### src/rtl/if_id_stage.sv
`default_nettype none
// ============================================================================
//  Module      : if_id_stage
//  Description : Instruction-fetch stage plus the IF/ID pipeline register.
//                Owns the PC and fetches over a req/ready handshake to an
//                instruction memory of arbitrary latency. It holds a fetched
//                word in a one-entry skid while decode is stalled, and it
//                squashes in-flight fetches on a branch/jump redirect.
//  Revision    : 1.0  initial release
// ----------------------------------------------------------------------------
//  Parameters
//    RESET_PC     PC loaded on reset
//    NOP_INSTR    instruction word placed in IF/ID for a bubble
//  Ports
//    clk          clock; all state updates on the rising edge
//    rst          synchronous active-high reset
//    stall        hold PC and IF/ID (load-use hazard)
//    redirect     branch/jump taken; overrides stall
//    redirect_pc  redirect target (bits [1:0] ignored)
//    imem_req     fetch request (forced low while rst=1)
//    imem_addr    fetch address, stable while imem_req=1 and imem_ready=0
//    imem_rdata   fetched word, valid when imem_ready=1
//    imem_ready   request accepted and data returned this cycle
//    pc           PC of the next instruction to be requested
//    id_instr     IF/ID instruction word
//    id_pc_plus4  IF/ID PC+4
//    id_valid     IF/ID holds a real instruction
//  Optional feature (macro IF_PERF_CNT_EN)
//    fetch_cnt    count of IF/ID loads carrying a valid instruction
//    bubble_cnt   count of cycles IF/ID is loaded with a bubble
// ============================================================================
module if_id_stage #(
  parameter logic [31:0] RESET_PC  = 32'h0000_0000,
  parameter logic [31:0] NOP_INSTR = 32'h0000_0000
) (
  input  logic        clk,
  input  logic        rst,
  input  logic        stall,
  input  logic        redirect,
  input  logic [31:0] redirect_pc,
  output logic        imem_req,
  output logic [31:0] imem_addr,
  input  logic [31:0] imem_rdata,
  input  logic        imem_ready,
  output logic [31:0] pc,
  output logic [31:0] id_instr,
  output logic [31:0] id_pc_plus4,
  output logic        id_valid
`ifdef IF_PERF_CNT_EN
  ,
  output logic [31:0] fetch_cnt,
  output logic [31:0] bubble_cnt
`endif
);

  localparam logic [31:0] c_pc_step   = 32'd4;
  localparam logic [31:0] c_align_msk = 32'hFFFF_FFFC;

  // S_FETCH : request outstanding on r_fetch_addr
  // S_HOLD  : no request; skid holds a word fetched while decode stalled
  // S_DROP  : request on a stale address still outstanding; its data is junk
  typedef enum logic [1:0] {
    S_FETCH = 2'd0,
    S_HOLD  = 2'd1,
    S_DROP  = 2'd2
  } state_t;

  state_t      r_state, w_state_nxt;
  logic [31:0] r_pc, w_pc_nxt;
  logic [31:0] r_fetch_addr, w_fetch_addr_nxt;
  logic [31:0] r_skid_instr, w_skid_instr_nxt;
  logic [31:0] r_skid_pc4, w_skid_pc4_nxt;
  logic [31:0] r_id_instr, w_id_instr_nxt;
  logic [31:0] r_id_pc4, w_id_pc4_nxt;
  logic        r_id_valid, w_id_valid_nxt;
  logic        w_load_valid;
  logic        w_load_bubble;
  logic [31:0] w_redirect_tgt;

  assign w_redirect_tgt = redirect_pc & c_align_msk;

  // Request is a pure function of state so it cannot drop mid-handshake.
  assign imem_req    = !rst && (r_state != S_HOLD);
  assign imem_addr   = r_fetch_addr;
  assign pc          = r_pc;
  assign id_instr    = r_id_instr;
  assign id_pc_plus4 = r_id_pc4;
  assign id_valid    = r_id_valid;

  always_comb begin
    w_state_nxt      = r_state;
    w_pc_nxt         = r_pc;
    w_fetch_addr_nxt = r_fetch_addr;
    w_skid_instr_nxt = r_skid_instr;
    w_skid_pc4_nxt   = r_skid_pc4;
    w_id_instr_nxt   = r_id_instr;
    w_id_pc4_nxt     = r_id_pc4;
    w_id_valid_nxt   = r_id_valid;
    w_load_valid     = 1'b0;
    w_load_bubble    = 1'b0;

    if (redirect) begin
      w_pc_nxt         = w_redirect_tgt;
      w_skid_instr_nxt = NOP_INSTR;
      w_skid_pc4_nxt   = 32'd0;
      w_load_bubble    = 1'b1;
      unique case (r_state)
        S_FETCH: begin
          if (imem_ready) begin
            w_fetch_addr_nxt = w_redirect_tgt;
            w_state_nxt      = S_FETCH;
          end else begin
            // Address must stay put until the memory answers.
            w_state_nxt = S_DROP;
          end
        end
        S_HOLD: begin
          w_fetch_addr_nxt = w_redirect_tgt;
          w_state_nxt      = S_FETCH;
        end
        default: w_state_nxt = S_DROP;
      endcase
    end else begin
      unique case (r_state)
        S_FETCH: begin
          if (imem_ready) begin
            if (!stall) begin
              w_id_instr_nxt   = imem_rdata;
              w_id_pc4_nxt     = r_fetch_addr + c_pc_step;
              w_load_valid     = 1'b1;
              w_pc_nxt         = r_pc + c_pc_step;
              w_fetch_addr_nxt = r_pc + c_pc_step;
            end else begin
              w_skid_instr_nxt = imem_rdata;
              w_skid_pc4_nxt   = r_fetch_addr + c_pc_step;
              w_state_nxt      = S_HOLD;
            end
          end else if (!stall) begin
            w_load_bubble = 1'b1;
          end
        end
        S_HOLD: begin
          if (!stall) begin
            w_id_instr_nxt   = r_skid_instr;
            w_id_pc4_nxt     = r_skid_pc4;
            w_load_valid     = 1'b1;
            w_pc_nxt         = r_pc + c_pc_step;
            w_fetch_addr_nxt = r_pc + c_pc_step;
            w_state_nxt      = S_FETCH;
          end
        end
        default: begin
          if (imem_ready) begin
            // Stale response retired; restart on the latest target.
            w_fetch_addr_nxt = r_pc;
            w_state_nxt      = S_FETCH;
          end
          if (!stall) begin
            w_load_bubble = 1'b1;
          end
        end
      endcase
    end

    // A bubble keeps the old PC+4; only instr and valid are meaningful.
    if (w_load_valid) begin
      w_id_valid_nxt = 1'b1;
    end else if (w_load_bubble) begin
      w_id_instr_nxt = NOP_INSTR;
      w_id_valid_nxt = 1'b0;
    end
  end

  always_ff @(posedge clk) begin
    if (rst) begin
      r_state      <= S_FETCH;
      r_pc         <= RESET_PC;
      r_fetch_addr <= RESET_PC;
      r_skid_instr <= NOP_INSTR;
      r_skid_pc4   <= 32'd0;
      r_id_instr   <= NOP_INSTR;
      r_id_pc4     <= 32'd0;
      r_id_valid   <= 1'b0;
    end else begin
      r_state      <= w_state_nxt;
      r_pc         <= w_pc_nxt;
      r_fetch_addr <= w_fetch_addr_nxt;
      r_skid_instr <= w_skid_instr_nxt;
      r_skid_pc4   <= w_skid_pc4_nxt;
      r_id_instr   <= w_id_instr_nxt;
      r_id_pc4     <= w_id_pc4_nxt;
      r_id_valid   <= w_id_valid_nxt;
    end
  end

`ifdef IF_PERF_CNT_EN
  logic [31:0] r_fetch_cnt;
  logic [31:0] r_bubble_cnt;

  always_ff @(posedge clk) begin
    if (rst) begin
      r_fetch_cnt  <= 32'd0;
      r_bubble_cnt <= 32'd0;
    end else begin
      if (w_load_valid) begin
        r_fetch_cnt <= r_fetch_cnt + 32'd1;
      end
      if (w_load_bubble) begin
        r_bubble_cnt <= r_bubble_cnt + 32'd1;
      end
    end
  end

  assign fetch_cnt  = r_fetch_cnt;
  assign bubble_cnt = r_bubble_cnt;
`endif

endmodule
`default_nettype wire

### config.mk
export PLATFORM = ihp-sg13g2
export DESIGN_NAME = if_id_stage
export DESIGN_NICKNAME = d
export VERILOG_FILES = /design/src/rtl/if_id_stage.sv
export SDC_FILE = /design/constraint.sdc
export NUM_CORES = 1
export LEC_CHECK = 0
export BUFFER_PORTS_ARGS = -buffer_cell sg13g2_buf_2
export CORE_MARGIN = 30
export CORE_UTILIZATION = 40
export CTS_BUF_LIST = sg13g2_buf_8
export DETAILED_ROUTE_END_ITERATION = 12
export PLACE_DENSITY = 0.72
export RECOVER_POWER = 100
export SLEW_MARGIN = 0
export SYNTH_ARGS = -nofsm -noshare
export SYNTH_HDL_FRONTEND = slang
export SYNTH_SLANG_ARGS = --single-unit
export TNS_END_PERCENT = 50
### constraint.sdc
create_clock -name clk -period 1.3 [get_ports clk]
set_input_delay 0.195 -clock clk [delete_from_list [all_inputs] [get_ports clk]]
set_output_delay 0.195 -clock clk [all_outputs]
set_load 0.02 [all_outputs]
==> results of run 1 <==
## state kept, by name (all words and copies together) (netlist names)
name,flops
id_valid,1
r_state,2
imem_addr,30
r_skid_pc4,30
pc,30
r_skid_instr,32
id_pc_plus4,30
id_instr,32
## path summary, 6_finish.rpt
| path | from | endpoint | slack (ps) | cells past startpoint |
|---|---|---|---|---|
| setup / recovery | pc[12]$_SDFFE_PP0P_ | pc[30]$_SDFFE_PP0P_ | -40 | 8 |
| hold / removal | imem_rdata[6] | r_skid_instr[6]$_SDFFE_PP0P_ | 60 | 3 |
| hold reg to reg | id_instr[0]$_SDFF_PP0_ | id_instr[0]$_SDFF_PP0_ | 290 | 2 |
| setup reg to reg | pc[12]$_SDFFE_PP0P_ | pc[30]$_SDFFE_PP0P_ | -40 | 8 |
## per-stage QoR
step / instance area (sq um) / instances / utilization (%) / setup slack [ps]
after floorplan: 20450 / 1410 / - / -8.259
after global placement: 23140 / 1704 / 49.60 / -6.583
after detailed placement: 23140 / 1704 / 49.60 / -29.12
after CTS: 24410 / 1762 / 52.33 / -21.75
after global routing: 24420 / 1777 / 52.35 / -121.7
final: 24420 / 1777 / 52.35 / -39.89
## per-layer routing
| metal | share of wire [%] | vias to the layer above | GRT usage (%) | wire length [um] |
|---|---|---|---|---|
| Metal4 | 3.1 | 0 | 0.1007 | 1507 |
| Metal3 | 46 | 249 | 13.59 | 22330 |
| Metal1 | - | 5280 | - | - |
| Metal5 | 0 | - | 0 | 0 |
| Metal2 | 51 | 4528 | 19.62 | 24500 |
## power groups by stage
stage | combinational (W) | sequential, W | clock [W]
after floorplan | 0.000694 | 0.00833 | 0
after global placement | 0.00136 | 0.00823 | 0
after detailed placement | 0.00138 | 0.00824 | 0
after CTS | 0.00139 | 0.00817 | 0.00458
after global routing | 0.00152 | 0.00818 | 0.00483
final | 0.00137 | 0.00817 | 0.00451
## worst register-to-register path: cells and delay by family (launching register included)
family / cells / stage delay (ps)
AND/OR/NAND/NOR: 4 / 600
AO/OA/AOI/OAI: 1 / 80
buffers and inverters: 3 / 320
flip-flops: 1 / 180
## what timing repair did
item                                    in CTS  in global routing
endpoints found under the setup margin      20                 99
setup buffers                                0                 15
resized for setup                           10                 35
pin swaps                                    0                 16
hold buffers                                 0                  0
## placed cells by master, fill, tap and decap left out, types with 3 or more instances in the layout
cell type	count
sg13g2_buf_1	300
sg13g2_nand2_1	187
sg13g2_tiehi	187
sg13g2_dfrbpq_1	170
sg13g2_a21oi_1	140
sg13g2_buf_2	111
sg13g2_o21ai_1	89
sg13g2_buf_8	68
sg13g2_nor2_1	56
sg13g2_nand3_1	55
sg13g2_xnor2_1	47
sg13g2_nor3_1	39
sg13g2_nand2b_1	34
sg13g2_a22oi_1	32
sg13g2_inv_1	30
sg13g2_nand4_1	30
sg13g2_nor4_2	24
sg13g2_and2_1	18
sg13g2_xor2_1	17
sg13g2_dfrbpq_2	17
sg13g2_buf_4	14
sg13g2_and4_1	13
sg13g2_nor4_1	12
sg13g2_or2_1	11
sg13g2_a221oi_1	11
sg13g2_nor3_2	9
sg13g2_and3_1	7
sg13g2_a21o_1	7
sg13g2_tielo	6
sg13g2_a21oi_2	5
sg13g2_or3_1	5
sg13g2_mux2_1	5
sg13g2_nand3b_1	5
sg13g2_nor2b_1	4
sg13g2_nor2_2	3
sg13g2_or4_1	3
sg13g2_nand2_2	3
## layout make-up
class,count,area [sq um]
fill,2754,22220
sequential,187,9192
multi-input combinational,874,8671
timing repair buffer,444,3836
tie,193,1401
clock buffer,49,1156
inverter,21,114.3
clock inverter,9,48.99
## cells by family (layout without fill, tap and decap cells)
kind of cell / Yosys count / after routing / share of synthesized area [%]
muxes: 5 / 5 / 0.4812
other: 2 / 193 / 0.07699
DFF: 187 / 187 / 48.59
AOI/OAI and AO/OA: 284 / 284 / 14.45
and+or+nand+nor: 521 / 521 / 24.55
xor gates and xnor gates: 64 / 64 / 4.927
buffers and inverters: 156 / 523 / 6.929
==> results.txt, run 1 <==
After synthesis, the cell types taking the most area are sg13g2_dfrbpq_1 (49%), sg13g2_nand2_1 (7.3%), sg13g2_a21oi_1 (6.9%), sg13g2_o21ai_1 (4.3%), sg13g2_xnor2_1 (3.6%). The worst setup path is captured at a register. Measured slew at the worst slew-check pin: 276.7 ps. Cell taking the most area after synthesis: sg13g2_dfrbpq_1.

Cell type of the slowest stage on the worst timing path: sg13g2_or4_1. Headroom to the max-slew limit came out at 88.97%. In the synthesized netlist, the number of instances is 1219.

The clock latency of the later-clocked register in the worst-skew pair was 310 ps; the count of unique library cells instantiated by Yosys was 35. The cell area that synthesis handed to floorplanning was 18860 sq um. The clock arrives with 7.819 ps of skew.

The switching part of the total was 19.27%; the number of nets in the layout was 1839. Registers are responsible for 58.1% of the overall power. The critical path is of the reg2reg type.

The run finished, with violations left. Setup repair after global routing could not meet its margin everywhere. The dominant register cell in the synthesized netlist is sg13g2_dfrbpq_1. The tools report the data required time of the critical path as 1460 ps. The tools report the final worst slack as -39.89 ps. Of the total power, the clock network draws 32.1%. Number of max-fanout violations in the final report: 1. The top cell type by area accounts for 48.59% of the synthesized area. The placer's final routability congestion estimate is 0.5649. The run gives 0.01405 W as the sum of internal, switching and leakage power.

The worst setup path is launched from a register. Summed over all nets, the switching power comes to 0.002709 W. For this run, the detailed router's first-pass iteration total came to 4. After the first detailed-routing iteration, the DRC count stood at 424. The critical path contains buffers and inverters numbering 3 combined. The logs give 72.44 mm for the first-pass GRT wire length and 0 for the max-capacitance violation count. The standard-cell row count is 57, and the combinational power share is 9.8%.

For the largest net degree at the start of global routing, the log shows 17. Kind of path behind the tightest hold check: in2reg. Once detail routing completed, the nets flagged for antenna violations numbered 0. Detailed placement finished with a half-perimeter wire length of 39.51 mm.

Setup violations remaining at the end of the flow were counted as 18. The depth of the CTS H-tree came out at 5. Number of CTS-inserted buffers: 49.

After detailed routing, the average wire length per cell comes to 27.20 um. The floorplan step defined a core boundary enclosing 46640 sq um. Summing the sequential cell areas from Yosys gives 48.59% of the chip area. For the worst setup path, the data arrival time is 1500 ps.

Synthesis inferred 187 register bits. Port buffering added 190 buffers. The routed layout has 10060 vias.

The share of final-layout standard cells stronger than drive strength 1 is 14.46%, and the horizontal die dimension is 277.1 um. Along the worst path, the maximum fanout reaches 7. The tools report the via count of the first global-routing pass as 10440. The total negative slack came out at -218.6 ps. The synthesized area per cell is 15.47 sq um, and the post-synthesis to final-layout area growth is 29.50%. The initial utilization of the core area, before any placement, comes to 40.42%. After layout, the minimum clock period comes to 1340 ps. The tools report the number of diodes as 0. Across the VDD grid, the largest voltage drop is 17890 uV. The floorplan step defined a die boundary enclosing 76790 sq um.

The clock edge transition at the registers on the reported setup and hold paths is 30 ps, and the maximum number of buffers from clock root to sink is 3. The die extent in y was 277.1 um. 199 I/O pins were placed.

Counting every sink on the clock net gives 187. The largest single stage delay on the critical path is 220 ps. After global routing the overflow that remains totals 0. For the aggregate routed wire length, the log shows 48.34 mm. The initial antenna violation count was 0; the final cycle utilization of the critical path was 103.1%. The leakage dissipation was 1489 nW. Among all cell types in the netlist, the one instantiated most often is sg13g2_nand2_1. Among cell families on the critical path, the largest total delay comes from simple AND/OR/NAND/NOR gates. Dividing total power by cell area gives a power density of 575.6 nW/um^2. TritonCTS built the clock tree. The clock root buffer is sg13g2_buf_8. Internal power comes to 0.01134 W. Across every metal layer, demand over resource in global routing totals 8.179%. The post-detailed-route via-to-cell ratio came out at 5.660. The run gives 0 as the number of hold-slack violations in the final timing report.

The checks that failed: max-fanout violations, negative setup slack. The logs give 1 for the number of warnings printed during yosys synthesis and 0 for the number of well taps. For this run, design rule violations remaining after detail routing come to 0. Final hold analysis gives a worst-case slack of 61.42 ps. The final count of pins violating max slew is 0. Walking the worst path, the cells encountered are nand4_1 -> buf_2 -> or4_1 -> buf_1 -> nor3_2 -> buf_8 -> a21oi_1 -> nor4_2. In the synthesized netlist, the cells that appear most often are sg13g2_nand2_1 (190), sg13g2_dfrbpq_1 (187), sg13g2_a21oi_1 (144), sg13g2_buf_1 (89), sg13g2_o21ai_1 (89).

The maximum clock rate was 746.3 MHz.
No activity file was read; power rests on OpenSTA's default activity.
==> run 2: changes to the inputs <==
Settings changed: CORE_MARGIN 30 to 25, PLACE_DENSITY 0.72 to 0.7.
Clock period 1.3 ns to 1.55 ns, I/O delays scaled along.
==> results.txt, run 2 (same netlist as run 1, synthesis figures left out) <==
The share of total power in the clock network was 32.3% (+0.2 points); the net load switching power was 0.002248 W (-17%). The final reports fail on max-fanout violations. The data arrival time of the critical path was 1670 ps (+170 ps); the placer's final routability congestion estimate was 0.5474 (-3.1%). Clock root buffer: sg13g2_buf_8. The total length of routed Metal3 wires was 21.17 mm (-5.2%); the internal power consumption was 0.009441 W (-17%). The run gives 0 (-18) as the final-report setup violation count.

The run gives 310 ps (about the same) as the clock latency of the later-clocked register in the worst-skew pair. The number of nets in the layout is 1783 (-3.0%), and the post-CTS resize count is 0 (-10). The tools report the wire length on Metal4 as 1.237 mm (-18%). The number of port buffers works out to 190 (unchanged). The logs give 69.78 mm (-3.7%) for the first-pass GRT wire length and 1543 nW (+3.6%) for the leakage dissipation. The sum of net half-perimeters after detailed placement came out at 37.92 mm (-4.0%). The total global-route track usage was 8.368% (+0.19 points); the horizontal die dimension was 267.1 um (-3.6%). The initial antenna violation count came out at 0 (unchanged). The worst setup path is launched from a register. The via count of the first global-routing pass is 9988 (-4.3%), and the number of diodes is 0 (unchanged). The tools report the largest net degree at the start of global routing as 17 (unchanged). The final routed wire length divided by cell count works out to 26.94 um (-0.99%). The max-capacitance violation count was 0 (unchanged); the via count of the routed design was 9793 (-2.6%). For the number of fillers in the final layout, the log shows 2830 (+2.8%).

Tightest slew margin relative to the limit: 85.75% (-3.2 points). The critical path goes through and4_1 -> nand4_1 -> nor4_1 -> mux2_1 -> or2_1. Area of the multi-input gates: 8341 sq um (-3.8%). Post-CTS setup buffer count: 0 (unchanged).

For the aggregate routed wire length, the log shows 46.25 mm (-4.3%). The logs give 49 (unchanged) for the number of CTS-inserted buffers and 57 (unchanged) for the standard-cell row count. Number of max-fanout violations in the final report: 1 (unchanged). The count of hold-fix buffers inserted at cts is 0 (unchanged).

Total negative slack: 0 ps (+218.6 ps). The sum of internal, switching and leakage power is 0.01169 W (-17%). The tools report the count of TritonRoute iterations in the first routing pass as 4 (unchanged). The tools report the I/O pin count as 199 (unchanged).

The die area came out at 71350 sq um (-7.1%). The measured slew at the worst slew-check pin is 357.2 ps (+80.54 ps). The switching part of the total came out at 19.23% (-0.040 points).

The library cell used most frequently in the layout, excluding fill and tap cells, is sg13g2_buf_1. Compared with the post-synthesis result, the final layout area differs by 23.33%. The run gives 46640 sq um (unchanged) as the floorplan core area. The family of cells with the greatest summed delay on the critical path is simple AND/OR/NAND/NOR gates.

The worst ir drop on vdd is 17980 uV (+0.52%), and the die extent in y is 267.1 um (-3.6%). Detailed-route DRC error count: 0 (unchanged). The final cycle utilization of the critical path came out at 95.43% (-7.6 points).

The clock skew came out at 9.196 ps (+1.377 ps). The run finished, with violations left. Clock period minus worst slack: 1479 ps (+139.3 ps). The min-delay analysis places its worst path in the category in2reg. The power share of the sequential group is 58.6% (+0.5 points). The overflow left after global routing is 0 (unchanged). The maximum clock rate came out at 676.1 MHz (-9.4%). The total power divided by cell area came out at 502.8 nW/um^2 (-13%).

The final count of pins violating max slew is 0 (unchanged), and the sequential cell area is 9161 sq um (-0.34%). The clock edge transition at the registers on the reported setup and hold paths is 30 ps (about the same), and the data required time of the critical path is 1740 ps (+280 ps). The run gives 40.42% (unchanged) as the effective utilization at floorplan.

The detailed-routing wirelength on Metal2 is 23.79 mm (-2.9%). The number of hold-slack violations in the final timing report came out at 0 (unchanged). The number of DRC markers after the initial detailed-route iteration is 569 (+34%), and the post-detailed-route via-to-cell ratio is 5.704 (+0.78%).

The share of final-layout standard cells stronger than drive strength 1 came out at 8.794% (-5.7 points). TritonCTS built the clock tree. The run gives 0 (unchanged) as the number of well taps. The library cells used most frequently in the layout, excluding fill and tap cells, are sg13g2_buf_1 (293), sg13g2_nand2_1 (190), sg13g2_dfrbpq_1 (187), sg13g2_tiehi (187), sg13g2_a21oi_1 (144).

Cell type of the slowest stage on the worst timing path: sg13g2_nor4_1. The count of buffer and inverter cells on the critical path is 0 (-3), and the depth of the CTS H-tree is 5 (unchanged). Setup repair after global routing left no endpoint under its margin. For the residual antenna-violating net count after detailed routing, the log shows 0 (unchanged).

Largest stage delay on the critical path: 360 ps (+140 ps). The critical path capture point type was a register. The tools report the maximum number of buffers from clock root to sink as 3 (unchanged).

The TritonCTS sink count came out at 187 (unchanged). By startpoint and endpoint, the worst setup path is classified as reg2reg. Largest driver fanout on the critical path: 5 (-2). The tools report the combinational power share as 9.1% (-0.7 points).
-- run 2: changes by cell type in the layout (fill, tap and decap cells not counted), moves of 7 or more --
cell / delta
sg13g2_dfrbpq_2: -17
sg13g2_nor4_2: -21
sg13g2_buf_1: -7
sg13g2_dfrbpq_1: +17
sg13g2_buf_2: -23
sg13g2_nor3_2: -8
sg13g2_buf_8: -16
sg13g2_nor3_1: +8
sg13g2_buf_4: -10
sg13g2_nor4_1: +21
-- run 2: worst paths after layout --
kind                                         to  cells after the start                         from  slack [ps]
setup / recovery   id_pc_plus4[28]$_SDFFE_PP0P_                      5   imem_addr[13]$_SDFFE_PP0P_          70
hold / removal    r_skid_instr[17]$_SDFFE_PP0P_                      3               imem_rdata[17]         110
setup reg to reg   id_pc_plus4[28]$_SDFFE_PP0P_                      5   imem_addr[13]$_SDFFE_PP0P_          70
hold reg to reg     id_pc_plus4[9]$_SDFFE_PP0P_                      2  id_pc_plus4[9]$_SDFFE_PP0P_         280
-- run 2: power groups by stage --
stage               Sequential [W]  Combinational [W]  Clock [W]
finish                     0.00685            0.00106    0.00378
detailed placement         0.00691            0.00109          0
floorplan                  0.00697           0.000575          0
CTS                        0.00685            0.00109    0.00383
global placement           0.00690            0.00107          0
global route               0.00686            0.00118    0.00404
-- run 2: final cells by class --
cell class | count | area share [%]
clock inverters | 5 | 0.1170
multi-input cells | 874 | 35.87
tie cells | 193 | 6.024
repair buffers | 388 | 13.13
clock buffers | 49 | 4.970
flip-flops and latches | 187 | 39.40
inverters | 21 | 0.4916
-- run 2: stage by stage --
step | utilization (%) | area (sq um) | setup WS, ps | hold WS [ps] | std cells
detailed placement | 47.86 | 22320 | 70.83 | 284.1 | 1660
CTS | 50.40 | 23510 | 109.3 | 74.05 | 1714
finish | 49.85 | 23250 | 70.84 | 105.9 | 1717
global placement | 47.85 | 22320 | 84.82 | 280.4 | 1659
global route | 49.85 | 23250 | 1.206 | 74.98 | 1717
floorplan | - | 20240 | 149.3 | 278.7 | 1410
-- run 2: routing by layer --
metal   share of wire [%]  track usage, %
Metal4                2.7         0.08334
Metal3                 46           13.82
Metal2                 51           20.19
Metal5               0.11               0
-- run 2: tightest hold or removal path: stages --
cell and delay, ps:
sg13g2_buf_2 60, sg13g2_nand2_1 30, sg13g2_a21oi_1 50
==> run 3: changes to the inputs <==
==> constraint.sdc (replaced) <==
create_clock -name clk -period 1.55 [get_ports clk]
set_input_delay 0.31 -clock clk [delete_from_list [all_inputs] [get_ports clk]]
set_output_delay 0.31 -clock clk [all_outputs]
set_load 0.02 [all_outputs]
==> results.txt, run 3 (same netlist as run 1, synthesis figures left out) <==
The count of TritonRoute iterations in the first routing pass was 5 (+1); the clock period minus worst slack was 1529 ps (+50.01 ps). The residual antenna-violating net count after detailed routing was 0 (unchanged). The tools report the total global-route track usage as 8.535% (+0.17 points).

Setup repair after global routing could not meet its margin everywhere. The tools report the number of nets in the layout as 1788 (+0.28%). The post-detailed-route via-to-cell ratio is 5.707 (about the same).

Largest driver fanout on the critical path: 7 (+2). The logs give 50.06% (+0.20 points) for the share of the core filled with cells and 46640 sq um (unchanged) for the floorplan core area. The total power divided by cell area was 500.6 nW/um^2 (-0.43%). The maximum number of buffers from clock root to sink was 3 (unchanged). The min-delay analysis places its worst path in the category in2reg.

For the final-report setup violation count, the log shows 0 (unchanged). The internal reg-to-reg setup slack is 20 ps (-50 ps). The via count of the routed design was 9827 (+0.35%); the first-pass GRT wire length was 71.06 mm (+1.8%). The standard-cell row count was 57 (unchanged). The flow ran to the end, but the final reports show violations.

The overflow left after global routing came out at 0 (unchanged). The sum of net half-perimeters after detailed placement came out at 38.40 mm (+1.3%). STA classifies the critical path startpoint as a register. The sum of internal, switching and leakage power came out at 0.01169 W (about the same).

For the worst ir drop on vdd, the log shows 8413 uV (-53%). The final cycle utilization of the critical path is 98.66% (+3.2 points). The number of CTS-inserted buffers came out at 49 (unchanged).

The tools report the placer's final routability congestion estimate as 0.5577 (+1.9%). The number of standard cells in the layout, taps in and fillers out came out at 1722 (+0.29%). For the data required time of the critical path, the log shows 1720 ps (-20 ps). TritonCTS built the clock tree. The critical path is of the reg2reg type. The number of placed cells counting well taps is 1665 (+0.30%), and the measured slew at the worst slew-check pin is 333.4 ps (-23.84 ps). The number of fillers in the final layout is 2857 (+0.95%). The initial antenna violation count is 0 (unchanged), and the number of DRC markers after the initial detailed-route iteration is 606 (+6.5%).

The maximum clock rate came out at 653.9 MHz (-3.3%). The run gives 1 (unchanged) as the number of max-fanout violations in the final report. The run gives 17 (unchanged) as the largest net degree at the start of global routing. The final reports fail on max-fanout violations.

The final count of pins violating max slew is 0 (unchanged), and the clock edge transition at the registers on the reported setup and hold paths is 30 ps (about the same). The tools report the number of hold-slack violations in the final timing report as 0 (unchanged). The horizontal die dimension is 267.1 um (unchanged). Tightest slew margin relative to the limit: 86.70% (+0.95 points). The tools report the total negative slack as 0 ps (unchanged). The clock root buffer was sg13g2_buf_8.

The final routed wire length divided by cell count is 27.38 um (+1.7%), and the data arrival time of the critical path is 1700 ps (+30 ps). For the effective utilization at floorplan, the log shows 40.42% (unchanged). The number of port buffers was 190 (unchanged). The run gives 199 (unchanged) as the I/O pin count. For the aggregate routed wire length, the log shows 47.16 mm (+2.0%).

The run gives 310 ps (about the same) as the clock latency of the later-clocked register in the worst-skew pair. The worst setup path is captured at a register. Number of diodes: 0 (unchanged).

The via count of the first global-routing pass is 10000 (+0.12%). Share of final-layout standard cells stronger than drive strength 1: 9.059% (+0.26 points). The clock skew was 8.103 ps (-1.092 ps); the leakage dissipation was 1531 nW (-0.73%). The number of well taps is 0 (unchanged). The detailed-route DRC error count is 0 (unchanged). The run gives 71350 sq um (unchanged) as the die area. Die extent in y: 267.1 um (unchanged). Leaving out fill and tap cells, the most frequent cell in the layout is sg13g2_buf_1.

Max-capacitance violation count: 0 (unchanged). The tools report the TritonCTS sink count as 187 (unchanged). The post-synthesis to final-layout area growth was 23.83%; the depth of the CTS H-tree was 5 (unchanged). Leaving out fill and tap cells, the most frequent cells in the layout are sg13g2_buf_1 (299), sg13g2_nand2_1 (190), sg13g2_dfrbpq_1 (187), sg13g2_tiehi (187), sg13g2_a21oi_1 (144).
## run 3: cell count changes in the layout (fill, tap and decap cells not counted)
cell / before / now
sg13g2_buf_1: 293 / 299
sg13g2_nor4_1: 33 / 28
sg13g2_nor4_2: 3 / 8
sg13g2_buf_2: 88 / 87
sg13g2_nand2b_1: 34 / 33
sg13g2_nand2b_2: 0 / 1
sg13g2_nor2_1: 57 / 58
sg13g2_nor2_2: 2 / 1
sg13g2_nor2b_1: 5 / 4
sg13g2_nor2b_2: 0 / 1
## run 3: per-stage QoR
step	setup slack [ps]	cell area, sq um	hold slack, ps
floorplan	149.3	20240	278.7
global placement	100.7	22390	278.0
detailed placement	65.09	22390	282.7
CTS	30.45	23580	151.7
global route	-69.44	23350	156.1
finish	20.83	23350	182.4
## run 3: where the power goes
group          total, W  switching (W)  internal [W]
registers       0.00685      0.0000954       0.00676
clock network   0.00377        0.00144       0.00233
logic           0.00106       0.000711      0.000354
## run 3: final cells by class
cell class	count	area [sq um]	share of cell area (%)
sequential	187	9161	39.24
multi-input combinational	874	8401	35.98
timing repair buffer	393	3088	13.23
tie	193	1401	5.999
clock buffer	49	1156	4.950
inverter	21	114.3	0.4896
clock inverter	5	27.22	0.1166
## run 3: metal layers
layer	up-vias	track usage, %	wire length (um)
Metal1	5183	-	-
Metal2	4431	20.60	24190
Metal3	209	14.07	21770
Metal4	4	0.1131	1171
Metal5	-	0	24
## run 3: worst max-delay path, cell delays in order, from the launching register on
cell and delay [ps]:
sg13g2_dfrbpq_1 260, sg13g2_nand4_1 140, sg13g2_or4_1 320, sg13g2_buf_1 110, sg13g2_buf_1 80, sg13g2_nor3_2 200
sg13g2_a21oi_1 150, sg13g2_nor4_2 130
## run 3: what timing repair did
item | 4_1_cts | 5_1_grt
resized for setup | 1 | 5
setup endpoints to repair | 1 | 17
pin swaps | 0 | 2
setup buffers | 0 | 3
hold buffers | 0 | 0
## run 3: path summary, 6_finish.rpt
path | cells after the start | endpoint | start
worst max-delay path | 7 | pc[30]$_SDFFE_PP0P_ | pc[4]$_SDFFE_PP0P_
worst min-delay path | 3 | r_skid_instr[31]$_SDFFE_PP0P_ | imem_rdata[31]
worst max register to register | 7 | pc[30]$_SDFFE_PP0P_ | pc[4]$_SDFFE_PP0P_
worst min register to register | 2 | id_pc_plus4[25]$_SDFFE_PP0P_ | id_pc_plus4[25]$_SDFFE_PP0P_
